## config.mk

```make
export PLATFORM = asap7
export DESIGN_NAME = as2650_timers
export DESIGN_NICKNAME = d
export VERILOG_FILES = /design/src/rtl/as2650_timers_pkg.sv /design/src/rtl/as2650_timers_channel.sv /design/src/rtl/as2650_timers.sv
export SDC_FILE = /design/constraint.sdc
export NUM_CORES = 1
export LEC_CHECK = 0
export ABC_CLOCK_PERIOD_IN_PS = 840
export BUFFER_PORTS_ARGS = -buffer_cell BUFx2_ASAP7_75t_R
export CELL_PAD_IN_SITES_DETAIL_PLACEMENT = 0
export CELL_PAD_IN_SITES_GLOBAL_PLACEMENT = 1
export CORE_MARGIN = 1
export CORE_UTILIZATION = 30
export CORNER = TC
export CTS_BUF_LIST = BUFx16f_ASAP7_75t_R
export DETAILED_ROUTE_END_ITERATION = 6
export PLACE_DENSITY = 0.58
export SYNTH_ARGS = -nofsm -noshare
export SYNTH_HDL_FRONTEND = slang
export SYNTH_SLANG_ARGS = --single-unit
```

## constraint.sdc

```tcl
# times in ps, capacitances in fF
create_clock -name wb_clk_i -period 840 [get_ports wb_clk_i]
set_clock_uncertainty 5 [all_clocks]
set_input_delay 84 -clock wb_clk_i [delete_from_list [all_inputs] [get_ports wb_clk_i]]
set_output_delay 84 -clock wb_clk_i [all_outputs]
set_load 2 [all_outputs]
```

## src/rtl/as2650_timers_pkg.sv

```systemverilog
// Shared definitions for the AS2650 timer peripheral: register offsets,
// CTRL field layout and the prescaler mask helper.
package as2650_timers_pkg;

   localparam int         CNT_W      = 16;
   localparam logic [3:0] DEV_TIMERS = 4'd1;

   typedef enum logic [2:0] {
      REG_CTRL      = 3'd0,
      REG_STATUS    = 3'd1,
      REG_RELOAD_LO = 3'd2,
      REG_RELOAD_HI = 3'd3,
      REG_COUNT_LO  = 3'd4,
      REG_COUNT_HI  = 3'd5,
      REG_RSVD6     = 3'd6,
      REG_RSVD7     = 3'd7
   } reg_e;

   // CTRL[5:0]; the first field is the most significant bit.
   typedef struct packed {
      logic [2:0] ps;
      logic       irq_en;
      logic       autoreload;
      logic       en;
   } ctrl_t;

   // Low PS bits of the prescaler that must all be ones for a tick.
   function automatic logic [7:0] ps_mask(input logic [2:0] ps);
      return 8'((9'd1 << ps) - 9'd1);
   endfunction

endpackage

```

## src/rtl/as2650_timers_channel.sv

```systemverilog
// One 16-bit down-counting timer: prescaler, count, reload, staging byte,
// read shadow, overflow flag and registered interrupt.
module as2650_timers_channel
   import as2650_timers_pkg::*;
(
   input  logic       clk_i,
   input  logic       rst_i,
   input  logic       wr_i,
   input  logic       rd_i,
   input  reg_e       reg_i,
   input  logic [7:0] wdata_i,
   output logic [7:0] rdata_o,
   output logic       irq_o
);

   ctrl_t            ctrl_q, ctrl_d;
   logic             ovf_q, ovf_d, irq_q;
   logic [CNT_W-1:0] count_q, count_d, reload_q, reload_d;
   logic [7:0]       staging_q, staging_d, shadow_q, shadow_d, psc_q, psc_d;
   logic             ctrl_wr, count_wr, tick, ovf_evt;

   assign ctrl_wr  = wr_i && (reg_i == REG_CTRL);
   // A CPU write to the counter takes precedence over a tick in the same clock.
   assign count_wr = wr_i && ((reg_i == REG_COUNT_LO) || (reg_i == REG_COUNT_HI) ||
                              ((reg_i == REG_RELOAD_HI) && !ctrl_q.en));
   assign tick     = ctrl_q.en && ((psc_q & ps_mask(ctrl_q.ps)) == ps_mask(ctrl_q.ps));
   assign ovf_evt  = tick && !count_wr && (count_q == '0);

   always_comb begin
      ctrl_d    = ctrl_q;
      ovf_d     = ovf_q;
      count_d   = count_q;
      reload_d  = reload_q;
      staging_d = staging_q;
      shadow_d  = shadow_q;
      psc_d     = psc_q;

      if (ctrl_wr)        psc_d = '0;
      else if (ctrl_q.en) psc_d = psc_q + 8'd1;

      if (tick && !count_wr) begin
         if (count_q != '0)          count_d = count_q - 16'd1;
         else if (ctrl_q.autoreload) count_d = reload_q;
         else                        ctrl_d.en = 1'b0;
      end

      if (wr_i) begin
         case (reg_i)
            REG_CTRL:      ctrl_d = ctrl_t'(wdata_i[5:0]);
            REG_STATUS:    if (wdata_i[0]) ovf_d = 1'b0;
            REG_RELOAD_LO: staging_d = wdata_i;
            REG_RELOAD_HI: begin
               reload_d = {wdata_i, staging_q};
               if (!ctrl_q.en) count_d = {wdata_i, staging_q};
            end
            REG_COUNT_LO:  count_d[7:0]  = wdata_i;
            REG_COUNT_HI:  count_d[15:8] = wdata_i;
            default: ;
         endcase
      end

      if (rd_i && (reg_i == REG_COUNT_LO)) shadow_d = count_q[15:8];
      // Applied last so a same-clock STATUS clear loses to a new overflow.
      if (ovf_evt) ovf_d = 1'b1;
   end

   always_ff @(posedge clk_i or posedge rst_i) begin
      if (rst_i) begin
         ctrl_q    <= '0;
         ovf_q     <= 1'b0;
         irq_q     <= 1'b0;
         count_q   <= '0;
         reload_q  <= '0;
         staging_q <= '0;
         shadow_q  <= '0;
         psc_q     <= '0;
      end else begin
         ctrl_q    <= ctrl_d;
         ovf_q     <= ovf_d;
         irq_q     <= ovf_q & ctrl_q.irq_en;
         count_q   <= count_d;
         reload_q  <= reload_d;
         staging_q <= staging_d;
         shadow_q  <= shadow_d;
         psc_q     <= psc_d;
      end
   end

   always_comb begin
      rdata_o = '0;
      case (reg_i)
         REG_CTRL:      rdata_o = {2'b00, ctrl_q};
         REG_STATUS:    rdata_o = {7'd0, ovf_q};
         REG_RELOAD_LO: rdata_o = reload_q[7:0];
         REG_RELOAD_HI: rdata_o = reload_q[15:8];
         REG_COUNT_LO:  rdata_o = count_q[7:0];
         REG_COUNT_HI:  rdata_o = shadow_q;
         default: ;
      endcase
   end

   assign irq_o = irq_q;

endmodule

```

## src/rtl/as2650_timers.sv

```systemverilog
// AS2650 IO-bus timer device: bus_cyc rising-edge access strobe, channel
// decode on bus_addr[3] (bits [5:4] mirror) and the read-data mux.
module as2650_timers
   import as2650_timers_pkg::*;
#(
   parameter int NUM_TIMERS = 2
) (
   input  logic       wb_clk_i,
   input  logic       wb_rst_i,
   input  logic       bus_cyc,
   input  logic       bus_we,
   input  logic [5:0] bus_addr,
   input  logic [7:0] bus_data_in,
   output logic [7:0] bus_data_out,
   output logic [1:0] irq
);

   logic       cyc_q;
   logic       strobe;
   logic       unused_addr;
   logic [7:0] ch_rdata [2];

   // Side effects fire only on the first clock of a bus_cyc assertion.
   assign strobe      = bus_cyc & ~cyc_q;
   assign unused_addr = ^bus_addr[5:4];

   always_ff @(posedge wb_clk_i or posedge wb_rst_i) begin
      if (wb_rst_i) cyc_q <= 1'b0;
      else          cyc_q <= bus_cyc;
   end

   for (genvar n = 0; n < 2; n++) begin : g_ch
      if (n < NUM_TIMERS) begin : g_on
         logic sel;
         assign sel = (bus_addr[3] == 1'(n));
         as2650_timers_channel u_ch (
            .clk_i   (wb_clk_i),
            .rst_i   (wb_rst_i),
            .wr_i    (strobe & bus_we & sel),
            .rd_i    (strobe & ~bus_we & sel),
            .reg_i   (reg_e'(bus_addr[2:0])),
            .wdata_i (bus_data_in),
            .rdata_o (ch_rdata[n]),
            .irq_o   (irq[n])
         );
      end else begin : g_off
         assign ch_rdata[n] = '0;
         assign irq[n]      = 1'b0;
      end
   end

   assign bus_data_out = bus_cyc ? ch_rdata[bus_addr[3]] : 8'h00;

endmodule

```

## Word-level counts from Yosys, hierarchy flattened

Index checks and enable logic that the tools add are counted.

- Logic and storage cells: 136
- Register bits: 129
- Output and inout port bits: 10

- Shift-type cells: 2
- Bitwise gates (word level): 15
- Reductions and logical operators: 42
- $add $sub $neg: 6
- Muxes and demuxes: 40
- Magnitude comparators: 1
- Equality and inequality tests: 7

Operator list:

| kind | number |
|---|---|
| $mux W16 | 10 |
| $pmux W8 S6 | 2 |
| $mux W8 | 8 |
| $pmux W8 S2 | 4 |
| $logic_not A16 Y1 | 2 |
| $reduce_bool A16 Y1 | 2 |
| $sub A16 B1 Y16 const B | 2 |
| $add A8 B1 Y8 const B | 2 |
| $and A8 B8 Y8 | 2 |
| $eq A8 B8 Y1 | 2 |
| $mux W1 | 16 |
| $reduce_bool A2 Y1 | 8 |
| $shl A1 B3 Y8 const A | 2 |
| $sub A8 B1 Y8 const B | 2 |
| $logic_and A1 B1 Y1 | 14 |
| $reduce_and A2 Y1 | 6 |
| $and A1 B1 Y1 | 9 |
| $eq A3 B2 Y1 const B | 2 |
| $eq A3 B3 Y1 const B | 2 |
| $reduce_and A3 Y1 | 2 |
| $logic_not A1 Y1 | 4 |
| $eq A3 B1 Y1 const B | 1 |
| $logic_not A3 Y1 | 1 |
| $logic_or A1 B1 Y1 | 3 |
| other kinds (3) | 5 |

## Longest topological paths before layout

Gate-level depths: netlist (run 1).

- Depth in word-level cells: 11
- Mapped depth: 9
- Gate-level depth less buffers: 7

## Modules after synthesis

A second synthesis (run 1) with hierarchy kept.

- Cells, all modules: 867
- Area, all modules: 118.973 um2

By module, submodules not included:

| module | area each (um2) | cells each | times used |
|---|---|---|---|
| as2650_timers_channel | 57.591 | 416 | 2 |
| as2650_timers | 3.791 | 35 | 1 |

## Worst setup path after synthesis (run 1)

OpenSTA, ideal clock, no wires.

- Path kind: in2out
- From: input port bus_addr[1]
- To: output port bus_data_out[0]
- Slack: 439.6 ps
- Data arrival time: 311.4 ps
- Path buffers: 3
- Required time: 751.0 ps
- Stages on the path: 8
- Cell sequence: BUFx2 > INVx1 > OR3x1 > BUFx2 > BUFx2 > OA222x2 > INVx1 > OA211x2

- Cells in the longest elaborated chain, start to end: 6
- Elaborated cells on any way between the ends: 12
- Classes of those cells: eq/ne: 5; mux: 6; reduce/logical: 1

Ends and longest elaborated chain:

| element | line | text |
|---|---|---|
| start: declaration | as2650_timers.sv:12 | `input logic [5:0] bus_addr,` |
| $eq A3 B3 Y1 (tied with other cells) | as2650_timers_channel.sv:91 | `case (reg_i)` |
| $pmux W8 S6 | as2650_timers_channel.sv:91 |  |
| $mux W8 (not written as such) (*) (3 in series) | as2650_timers.sv:52 | `assign bus_data_out = bus_cyc ? ch_rdata[bus_addr[3]] : 8'h00;` |
| $mux W8 (*) | as2650_timers.sv:52 |  |
| end: declaration | as2650_timers.sv:14 | `output logic [7:0] bus_data_out,` |

Mark *: on every way between the ends. The rest lies on a longest branch, timed or not. The select of a mux whose other input is x is not followed.

## Worst setup path in the final report (run 1)

Ends and elaborated chain as after synthesis.

==> impl_results.md, run 1 <==
* Post-Syn Area per Cell at 0.140 µm²
* Max capacitance violation total at 0
* Starting density of the core at 0.303
* Hold_buf cts at 0
* Final Critical Period at 482 ps
* Sequential-to-total area share from yosys stat at 0.418
* Hold_ws at between 30 and 40 ps
* Layout fillers at 1890
* Crit Path Max Fanout at 16
* # DRC at 0
* WL/cell at 2.92 µm
* CP startpoint kind: input pin
* IO Count at 28
* Yosys warnings at 1
* M4 wire len at 196 µm
* Multi-input logic area at 59.9 µm²
* Cell with the most instances after synthesis: DFFASRHQNx1
* Total track usage at 0.0851
* Share of cells above drive strength 1 at 0.241
* DRT M2 WL at 1350 µm
* Fmax achieved at 2.08 GHz
* DP HPWL at 2160 µm
* Clock latency on the worst-skew pair at between 60 and 70 ps
* Crit path capture type: primary output
* Grt total ovfl at 0
* Cell Pwr Density at about 5400 nW/µm²
* Htree depth at 4
* Antenna viol nets, final at 0
* Status: finished, final reports clean
* Synth-to-Final Area Change at 12.4%
* Post-cts repair resize count at 0
* Register bit total from synthesis at 127
* Worst EP required at 751 ps
* Worst-path clk slew at 11 ps
* Fraction of registers with async set/reset at 1.00
* Width of the die at 21.6 µm
* Cts bufs inserted at 17
* # rows at slightly above 70
* Simple-gate share of the synthesized area at 0.217
* Unrepaired setup endpoints after global routing: no
* Slowest cell on the critical path: OR3x1
* Maximum VDD drop at 1.83 mV
* Setup slack, reg-to-reg at 411 ps
* Critical Path AT at slightly below 400 ps
* Compound-cell area share of the yosys netlist at 0.295
* Routed WL at approximately 3200 µm
* Largest cells by area after synthesis: DFFASRHQNx1 42%, NAND2x1 6.6%, OA21x2 6.6%
* Final setup vio count at 0
* Drt initial violations at 241
* Post-CTS setup buffers at 0
* Worst stage delay on the critical path at between 60 and 70 ps
* Worst r2r path cells at 7
* Global-route wire length before repair at 4730 µm
* Largest net degree at the start of global routing at 95
* Num Clock Sinks at 127
* Worst R2R End: g_ch[0].g_on.u_ch.count_q[2]
* DP Worst Slack at 337 ps
* Lkg Pwr at 93.5 nW
* Final WS setup at 358 ps
* Detailed-route via count at approximately 8700
* Critical Path, Cell by Cell: BUFx2, INVx1, OR3x1, BUFx3, OA211x2, OAI21x1, OA211x2, BUFx2
* CTS max path bufs at 2
* Syn Inst Count at 822
* Number of global-route vias before repair at between 7000 and 8000
* Synth area leader: DFFASRHQNx1
* Routed wl M3 at 1600 µm
* Vias/cell at 7.96
* Most used DFF post-synth: DFFASRHQNx1
* Post-synthesis adder-cell area fraction at 0
* CTS tree: done
* Post-synthesis xor/xnor area fraction at 0.00696
* Core area at between 300 and 400 µm²
* Fin crit share at 0.573
* Gpl congestion at 0.562
* Root Buffer Master: BUFx16f
* Pins Over Slew Limit at 0
* Slew headroom at 0.200
* Most frequent cells after synthesis: 127 x DFFASRHQNx1, 87 x NAND2x1, 74 x OA21x2, 67 x AO21x1, 61 x INVx1
* Die area at 467 µm²
* Worst-Margin Slew at 256 ps
* Synth unique cells at 36
* Die height at 21.6 µm
* Largest family of logic cells by synthesized area: compound AO/OA/AOI/OAI gates
* FF+latch area at 48.1 µm²
* Hold Crit Class: in -> async
* Synthesized cell area at between 100 and 150 µm²
* # nets final at around 960
* Top-area cell type share of the netlist area at 0.418
* Buffers on Ports at 25
* First-pass DRT Iterations at 4
* Setup tns final at 0 ps
* Final Hold Vio Count at 0
* Reg-to-Reg Start: cyc_q
* Diodes inserted at 0
* WS Path Type: in -> out
==> per-stage QoR <==
step | cells | area (µm²) | power [mW] | util
after floorplan | 948 | 121 | 0.442 | -
after global placement | 1064 | 123 | 0.468 | 0.324
after detailed placement | 1064 | 123 | 0.469 | 0.324
after CTS | 1096 | 130 | 0.701 | 0.341
after global routing | 1096 | 130 | 0.721 | 0.341
final | 1096 | 130 | 0.698 | 0.341
==> worst max-delay path by stage <==
stage | startpoint | cells after the start | endpoint
floorplan | wb_rst_i | 1 | cyc_q
global placement | bus_addr[3] | 5 | g_ch[0].g_on.u_ch.reload_q[15]
detailed placement | bus_addr[3] | 5 | g_ch[0].g_on.u_ch.reload_q[15]
CTS | bus_addr[1] | 8 | bus_data_out[0]
global route | bus_addr[1] | 8 | bus_data_out[0]
finish | bus_addr[1] | 8 | bus_data_out[0]
==> layer usage <==
layer | up-vias | track usage | share of wire
M3 | 413 | 0.171 | 0.50
M7 | - | 0 | 0
M5 | 0 | 0.0174 | 0.017
M4 | 42 | 0.0203 | 0.061
M1 | 3070 | - | -
M2 | 5198 | 0.207 | 0.42
M6 | 0 | 0 | 0
==> area by class of cell <==
| type | count | share of cell area |
|---|---|---|
| Clock buffer | 17 | 0.0421 |
| Clock inverter | 15 | 0.00777 |
| Inverter | 61 | 0.0209 |
| Multi-Input combinational cell | 572 | 0.462 |
| Sequential cell | 127 | 0.372 |
| Tap cell | 144 | 0.0324 |
| Tie cell | 127 | 0.0429 |
| Timing Repair Buffer | 33 | 0.0199 |
==> flip-flops by register name, indices dropped and copies added (netlist names) <==
| name | flops |
|---|---|
| g_ch.g_on.u_ch.staging_q | 16 |
| g_ch.g_on.u_ch.irq_o | 2 |
| cyc_q | 1 |
| g_ch.g_on.u_ch.count_q | 32 |
| g_ch.g_on.u_ch.reload_q | 32 |
| g_ch.g_on.u_ch.psc_q | 14 |
| g_ch.g_on.u_ch.ovf_q | 2 |
| g_ch.g_on.u_ch.shadow_q | 16 |
| g_ch.g_on.u_ch.ctrl_q | 12 |
==> power by group <==
| part | internal [mW] | switching, mW |
|---|---|---|
| clock | 0.143 | 0.0887 |
| combinational | 0.0992 | 0.0859 |
| sequential | 0.223 | 0.0589 |
==> logic make-up (layout without fill, tap and decap cells) <==
kind of cell / after synthesis / after routing
buf+inv: 122 / 126
simple gates: 269 / 269
flops: 127 / 127
other cells: 1 / 127
xor+xnor: 5 / 5
compound gates: 298 / 298
==> worst max-delay path, delay by kind of cell <==
family	cells	cell delay (ps)
AOI/OAI and AO/OA	3	94
and+or+nand+nor	1	67
buffers and inverters	4	141
==> placed cells by master, fill, tap and decap left out, drive strengths merged <==
master / n
AND5: 9
OA211: 11
OR5: 1
DFFASRHQN: 127
OAI22: 27
AO22: 3
XOR2: 5
AO222: 2
OR3: 32
AOI22: 5
NOR2: 15
BUF: 50
OA222: 1
OR4: 11
OA21: 74
AO221: 16
OA22: 2
INV: 76
OR2: 21
NAND2: 88
OAI21: 16
AOI211: 8
AND2: 40
NOR3: 2
TIEHI: 127
AOI221: 2
AND4: 6
AND3: 44
AO32: 34
AO21: 67
AOI21: 30
Power figures use the tool's default switching activity.
==> run 2, diff against run 1 <==
ABC_CLOCK_PERIOD_IN_PS = 390   (was 840)
PLACE_DENSITY = 0.6   (was 0.58)
clock period = 390 ps   (was 840 ps; I/O delays follow)
==> run 2 against run 1 <==
Effect of this change: sequential share of layout area down 1.4 points; largest cell class unchanged; final cell count up 3.7%; hold slack got worse by 29 ps; combinational power grew to 2.5 times the previous value; critical path depth did not move; critical endpoint is now g_ch[0].g_on.u_ch.count_q[0]; wire length is 1.3% lower; register-to-register slack got worse by 390 ps; largest power group unchanged.
==> impl_results.md, run 2 (synthesis gave the netlist of run 1 again) <==
* Worst-path clk slew at 13 ps (was 11 ps)
* Die area at 467 µm² (unchanged)
* Final Critical Period at 366 ps
* Slew headroom at 0.488 (was 0.200)
* Most frequent cells in the layout: 127 x DFFASRHQNx1, 127 x TIEHIx1, 87 x NAND2x1, 74 x OA21x2, 67 x AO21x1 (unchanged)
* Max capacitance violation total at 0 (unchanged)
* Status: finished, final reports clean (unchanged)
* Largest registers: g_ch.g_on.u_ch.count_q (32), g_ch.g_on.u_ch.reload_q (32) (unchanged)
* Routed WL at 3160 µm (was 3200 µm)
* Final Hold Vio Count at 0 (unchanged)
* # nets final at 998 (was 957)
* # rows at 72 (unchanged)
* Core area at 380 µm² (unchanged)
* Htree depth at 4 (unchanged)
* CP startpoint kind: flip-flop (was input pin)
* Lkg Pwr at 101 nW (was 93.5 nW)
* Non-Filler Instances at 1137 (was 1096)
* Post-cts repair resize count at 0 (unchanged)
* Worst EP required at 437 ps (was 751 ps)
* CTS max path bufs at 2 (unchanged)
* Gpl congestion at 0.570 (was 0.562)
* Critical Path AT at 413 ps (was 393 ps)
* Diodes inserted at 0 (unchanged)
* Fmax achieved at 2.73 GHz
* WS Path Type: reg -> reg (was in -> out)
* Clock latency on the worst-skew pair at 62 ps (was 63 ps)
* Buffers on Ports at 25 (unchanged)
* Grt total ovfl at 0 (unchanged)
* WP buf/inv at 1 (was 4)
* Root Buffer Master: BUFx16f (unchanged)
* # DRC at 0 (unchanged)
* Critical Path, Cell by Cell: AND5x1, AND5x2, AND3x1, BUFx3, OAI21x1, AND3x1, OR3x1, AO221x1 (was BUFx2, INVx1, OR3x1, BUFx3, OA211x2, OAI21x1, OA211x2, BUFx2)
* Worst-Margin Slew at 164 ps (was 256 ps)
* Detailed-route via count at 8780 (was 8723)
* Cts bufs inserted at 17 (unchanged)
* Unrepaired setup endpoints after global routing: no (unchanged)
* Starting density of the core at 0.303 (unchanged)
* Cell Area, Placed at 127 µm² (was 123 µm²)
* IO Count at 28 (unchanged)
* Cell Pwr Density at 11800 nW/µm² (was 5390 nW/µm²)
* Maximum VDD drop at 4.52 mV (was 1.83 mV)
* Antenna viol nets, final at 0 (unchanged)
* Total track usage at 0.0829 (was 0.0851)
* Final setup vio count at 0 (unchanged)
* CTS tree: done (unchanged)
* Placed Instances at 1103 (was 1064)
* Global-route wire length before repair at 4660 µm (was 4730 µm)
* FF+latch area at 48.1 µm² (unchanged)
* Post-route cell area at 135 µm² (was 130 µm²)
* Width of the die at 21.6 µm (unchanged)
* Synth-to-Final Area Change at 16.9% (was 12.4%)
* Num Clock Sinks at 127 (unchanged)
* Number of global-route vias before repair at 7645 (was 7612)
* Largest net degree at the start of global routing at 70 (was 95)
* Pins Over Slew Limit at 0 (unchanged)
* DRT M2 WL at 1310 µm (was 1350 µm)
* Pwr Total at 1.58 mW (was 0.698 mW)
* First-pass DRT Iterations at 4 (unchanged)
* Delay-heaviest family, CP: simple AND/OR/NAND/NOR gates (was buffers and inverters)
* Setup tns final at 0 ps (unchanged)
* Hold_ws at 6.80 ps (was 36.0 ps)
* Layout fillers at 1861 (was 1890)
* Hold Crit Class: in -> reg (was in -> async)
* Share of cells above drive strength 1 at 0.272 (was 0.241)
* Slowest cell on the critical path: DFFASRHQNx1 (was OR3x1)
* Crit Path Max Fanout at 8 (was 16)
* Most used cell along the critical path: AND3x1
* DP HPWL at 2230 µm (was 2160 µm)
* M4 wire len at 186 µm (was 196 µm)
* Die height at 21.6 µm (unchanged)
* Vias/cell at 7.72 (was 7.96)
* Multi-input logic area at 59.9 µm² (unchanged)
* WL/cell at 2.78 µm (was 2.92 µm)
* Fin crit share at 0.938
* Crit path capture type: flip-flop (was primary output)
* Routed wl M3 at 1620 µm (was 1600 µm)
* Worst stage delay on the critical path at 65 ps (was 67 ps)
* Drt initial violations at 207 (was 241)
## run 2: cell types whose count changed in the layout (fill, tap and decap cells not counted), sizes merged
cell | previous run | this run
CKINVDC | 0 | 4
BUF | 50 | 91
INV | 76 | 72
## run 2: repair_timing
item                                   CTS  global route
setup buffers                            0             0
hold buffers                             2             0
endpoints found under the hold margin    6             0
## run 2: layer usage
layer	track usage	vias to the layer above	part of all wire
M1	-	3152	-
M2	0.199	5160	0.41
M3	0.171	427	0.51
M4	0.0168	41	0.059
M5	0.0158	0	0.015
M6	0	0	0
M7	0	-	0
## run 2: area by class of cell
class,instances,share of cell area
multi-input cells,572,0.444
flip-flops and latches,127,0.357
repair buffers,74,0.0477
tie cells,127,0.0412
clock buffers,17,0.0405
well taps,144,0.0312
inverters,61,0.0201
clock inverters,15,0.0177
## run 2: worst reg2reg max path: cells and delay by family, from the launching register on
family,cells,stage delay (ps)
flip-flops,1,65
buffers and inverters,1,35
AO/OA/AOI/OAI,2,44
AND/OR/NAND/NOR,5,208
## run 2: through the flow
stage | utilization | worst slack [ps]
floorplan | - | 4.32
global placement | 0.334 | 35.0
detailed placement | 0.334 | 32.4
CTS | 0.355 | 25.3
global route | 0.355 | 14.1
finish | 0.355 | 24.0
## run 2: path summary, 6_finish.rpt
kind / slack, ps / endpoint / cells past startpoint / startpoint
max in group asynchronous: 226 / g_ch[1].g_on.u_ch.reload_q[14] / 4 / wb_rst_i
hold reg to reg: 54 / g_ch[1].g_on.u_ch.irq_o / 1 / g_ch[1].g_on.u_ch.ovf_q
min in group asynchronous: 12 / g_ch[0].g_on.u_ch.psc_q[2] / 3 / wb_rst_i
setup reg to reg: 24 / g_ch[0].g_on.u_ch.count_q[0] / 8 / g_ch[0].g_on.u_ch.count_q[1]
setup / recovery: 24 / g_ch[0].g_on.u_ch.count_q[0] / 8 / g_ch[0].g_on.u_ch.count_q[1]
hold / removal: 7 / cyc_q / 2 / bus_cyc
## run 2: power by group
part | internal (mW) | switching, mW | leakage [nW] | total [mW]
logic | 0.242 | 0.228 | 66.6 | 0.470
clock network | 0.321 | 0.221 | 10.6 | 0.542
registers | 0.479 | 0.0927 | 23.9 | 0.571
total | 1.04 | 0.542 | 101 | 1.58
==> run 3, diff against run 2 <==
ABC_AREA = 1   (was not set)
PLACE_DENSITY = 0.61   (was 0.6)
==> run 3 against run 2 <==
Effect of this change: sequential power about the same; wire length increased by 23%; power increased by 29%; global-route usage increased by 0.31 points; register-to-register slack improved by 3 ps; worst setup slack improved by 0.32 ps; non-clock buffer count increased by 6; clock power decreased by 9.6%; sequential share of layout area decreased by 5.6 points.
==> impl_results.md, run 3 <==
* First-pass DRT Iterations at 4 (unchanged)
* Max capacitance violation total at 0 (unchanged)
* Cts bufs inserted at 17 (unchanged)
* Unrepaired setup endpoints after global routing: no (unchanged)
* # rows at 79 (was 72)
* Num Clock Sinks at 127 (unchanged)
* Total track usage at 0.0860 (was 0.0829)
* Synthesized cell area at 140 µm² (was 115 µm²)
* CP startpoint kind: input pin (was flip-flop)
* M4 wire len at 233 µm (was 186 µm)
* Synth-to-Final Area Change at 13.7% (was 16.9%)
* Commonest non-fill, non-tap cell in the layout: NOR2x1
* Top-area cell type share of the netlist area at 0.343 (was 0.418)
* Routed WL at 3890 µm (was 3160 µm)
* Critical Path AT at 322 ps (was 413 ps)
* Synth unique cells at 42 (was 36)
* Die height at 23.6 µm (was 21.6 µm)
* WS Path Type: in -> out (was reg -> reg)
* Placed Instances at 1422 (was 1103)
* FF+latch area at 48.1 µm² (unchanged)
* Drt initial violations at 205 (was 207)
* Share of cells above drive strength 1 at 0.242 (was 0.272)
* Post-Syn Area per Cell at 0.126 µm² (was 0.140 µm²)
* Gpl congestion at 0.575 (was 0.570)
* Crit path capture type: primary output (was flip-flop)
* Worst EP required at 346 ps (was 437 ps)
* DRT M2 WL at 1710 µm (was 1310 µm)
* Clock latency on the worst-skew pair at 63 ps (was 62 ps)
* Final setup vio count at 0 (unchanged)
* Crit Path Max Fanout at 8 (unchanged)
* Die area at 558 µm² (was 467 µm²)
* CTS max path bufs at 2 (unchanged)
* Core area at 461 µm² (was 380 µm²)
* Pwr Total at 2.04 mW (was 1.58 mW)
* Cell with the most instances after synthesis: NOR2x1 (was DFFASRHQNx1)
* Largest net degree at the start of global routing at 67 (was 70)
* Vias/cell at 7.14 (was 7.72)
* Cell Pwr Density at 12800 nW/µm² (was 11800 nW/µm²)
* Width of the die at 23.6 µm (was 21.6 µm)
* Register bit total from synthesis at 127 (unchanged)
* Detailed-route via count at 10400 (was 8780)
* Grt total ovfl at 0 (unchanged)
* Final Critical Period at 366 ps (about the same)
* Routed wl M3 at 1880 µm (was 1620 µm)
* Buffers on Ports at 25 (unchanged)
* Yosys warnings at 1 (unchanged)
* Sequential-to-total area share from yosys stat at 0.343 (was 0.418)
* Fin crit share at 0.938 (about the same)
* IO Count at 28 (unchanged)
* Syn Inst Count at 1114 (was 822)
* Final Hold Vio Count at 0 (unchanged)
* Global-route wire length before repair at 5670 µm (was 4660 µm)
* CTS tree: done (unchanged)
* Worst-path clk slew at 11 ps (was 13 ps)
* Lkg Pwr at 120 nW (was 101 nW)
* Root Buffer Master: BUFx16f (unchanged)
* Fmax achieved at 2.73 GHz (about the same)
* Layout fillers at 2356 (was 1861)
* Starting density of the core at 0.305 (was 0.303)
* Htree depth at 4 (unchanged)
* Most frequent cells in the layout: 145 x NOR2x1, 129 x INVx1, 127 x DFFASRHQNx1, 127 x TIEHIx1, 118 x AO21x1 (was 127 x DFFASRHQNx1, 127 x TIEHIx1, 87 x NAND2x1, 74 x OA21x2, 67 x AO21x1)
* Non-Filler Instances at 1454 (was 1137)
* WL/cell at 2.68 µm (was 2.78 µm)
* Most used DFF post-synth: DFFASRHQNx1 (unchanged)
* Hold Crit Class: in -> async (was in -> reg)
* Status: finished, final reports clean (unchanged)
* # nets final at 1303 (was 998)
* Slew headroom at 0.467 (was 0.488)
* Synth area leader: DFFASRHQNx1 (unchanged)
* Diodes inserted at 0 (unchanged)
* Pins Over Slew Limit at 0 (unchanged)
* DP HPWL at 2880 µm (was 2230 µm)
* Maximum VDD drop at 5.25 mV (was 4.52 mV)
* Multi-input logic area at 81.6 µm² (was 59.9 µm²)
* Fraction of registers with async set/reset at 1.00 (unchanged)
* # DRC at 0 (unchanged)
* Most frequent cells after synthesis: 145 x NOR2x1, 128 x INVx1, 127 x DFFASRHQNx1, 118 x AO21x1, 111 x NAND2x1 (was 127 x DFFASRHQNx1, 87 x NAND2x1, 74 x OA21x2, 67 x AO21x1, 61 x INVx1)
* Worst-Margin Slew at 170 ps (was 164 ps)
* Setup tns final at 0 ps (unchanged)
* Antenna viol nets, final at 0 (unchanged)
* Largest registers: g_ch.g_on.u_ch.count_q (32), g_ch.g_on.u_ch.reload_q (32) (unchanged)
* Largest cells by area after synthesis: DFFASRHQNx1 34%, NOR2x1 9.0%, AO21x1 7.4% (was DFFASRHQNx1 42%, NAND2x1 6.6%, OA21x2 6.6%)
* Number of global-route vias before repair at 9087 (was 7645)
-- run 3: changes by cell type after synthesis, moves of 24 or more --
cell / before / now
AOI21x1: 30 / 73
NOR2x1: 15 / 145
AO21x1: 67 / 118
OAI22x1: 27 / 1
INVx1: 61 / 128
AO32x1: 34 / 1
OAI21x1: 16 / 67
NAND2x1: 87 / 111
-- run 3: where the power goes --
part | internal (mW) | total [mW] | switching [mW]
combinational | 0.432 | 0.982 | 0.549
sequential | 0.460 | 0.572 | 0.112
clock | 0.304 | 0.490 | 0.186
-- run 3: what timing repair did --
action,in CTS,in global routing
setup buffers,0,0
endpoints found under the hold margin,1,0
resized for setup,0,1
setup endpoints to repair,0,1
hold buffers,2,0
-- run 3: cell families (layout without fill, tap and decap cells) --
| logic type | count (synthesis) | count (layout) | synth area share |
|---|---|---|---|
| xor gates and xnor gates | 20 | 20 | 0.0229 |
| buffers and inverters | 191 | 247 | 0.0754 |
| other | 1 | 127 | 0.000312 |
| AOI/OAI and AO/OA | 344 | 344 | 0.260 |
| and+or+nand+nor | 431 | 431 | 0.298 |
| DFF | 127 | 127 | 0.343 |
-- run 3: stage by stage --
step | setup slack (ps) | utilization | hold slack, ps | instance area, µm²
3_5_place_dp | 29.3 | 0.333 | 44.9 | 153
3_3_place_gp | 32.3 | 0.333 | 43.9 | 153
2_1_floorplan | 4.32 | - | 23.6 | 146
6_report | 24.3 | 0.346 | 7.21 | 160
5_1_grt | 15.1 | 0.346 | 4.59 | 160
4_1_cts | 2.70 | 0.346 | 1.28 | 160
-- run 3: critical path, stage by stage --
cell     delay, ps
BUFx2           20
INVx2           16
NOR2x2          20
NAND2x1         43
INVx1           57
NAND2x1         23
AND4x1          35
AO21x1          22
AOI21x1         14
BUFx2           28
-- run 3: layout make-up --
cell class	instances	area share
multi-input combinational	795	0.511
sequential	127	0.302
timing repair buffer	80	0.0450
inverter	137	0.0394
tie	127	0.0348
clock buffer	17	0.0342
tap	158	0.0289
clock inverter	13	0.00475
-- run 3: final timing paths --
| path | startpoint | end | slack (ps) | cells past startpoint |
|---|---|---|---|---|
| max in group asynchronous | wb_rst_i | g_ch[1].g_on.u_ch.count_q[8] | 252 | 3 |
| min in group wb_clk_i | bus_data_in[7] | g_ch[0].g_on.u_ch.reload_q[15] | 8 | 2 |
| min reg2reg | g_ch[0].g_on.u_ch.ctrl_q[2] | g_ch[0].g_on.u_ch.irq_o | 53 | 1 |
| max reg2reg | g_ch[0].g_on.u_ch.count_q[1] | g_ch[0].g_on.u_ch.count_q[13] | 27 | 10 |
| min | wb_rst_i | g_ch[1].g_on.u_ch.ctrl_q[5] | 7 | 2 |
| max | bus_addr[2] | bus_data_out[2] | 24 | 10 |
-- run 3: per-layer routing --
layer	share of wire	up-vias	GRT usage
M5	0.016	2	0.0200
M1	-	3837	-
M6	0	2	0
M3	0.48	415	0.167
M2	0.44	6077	0.212
M7	0.0010	-	0
M4	0.060	44	0.0225
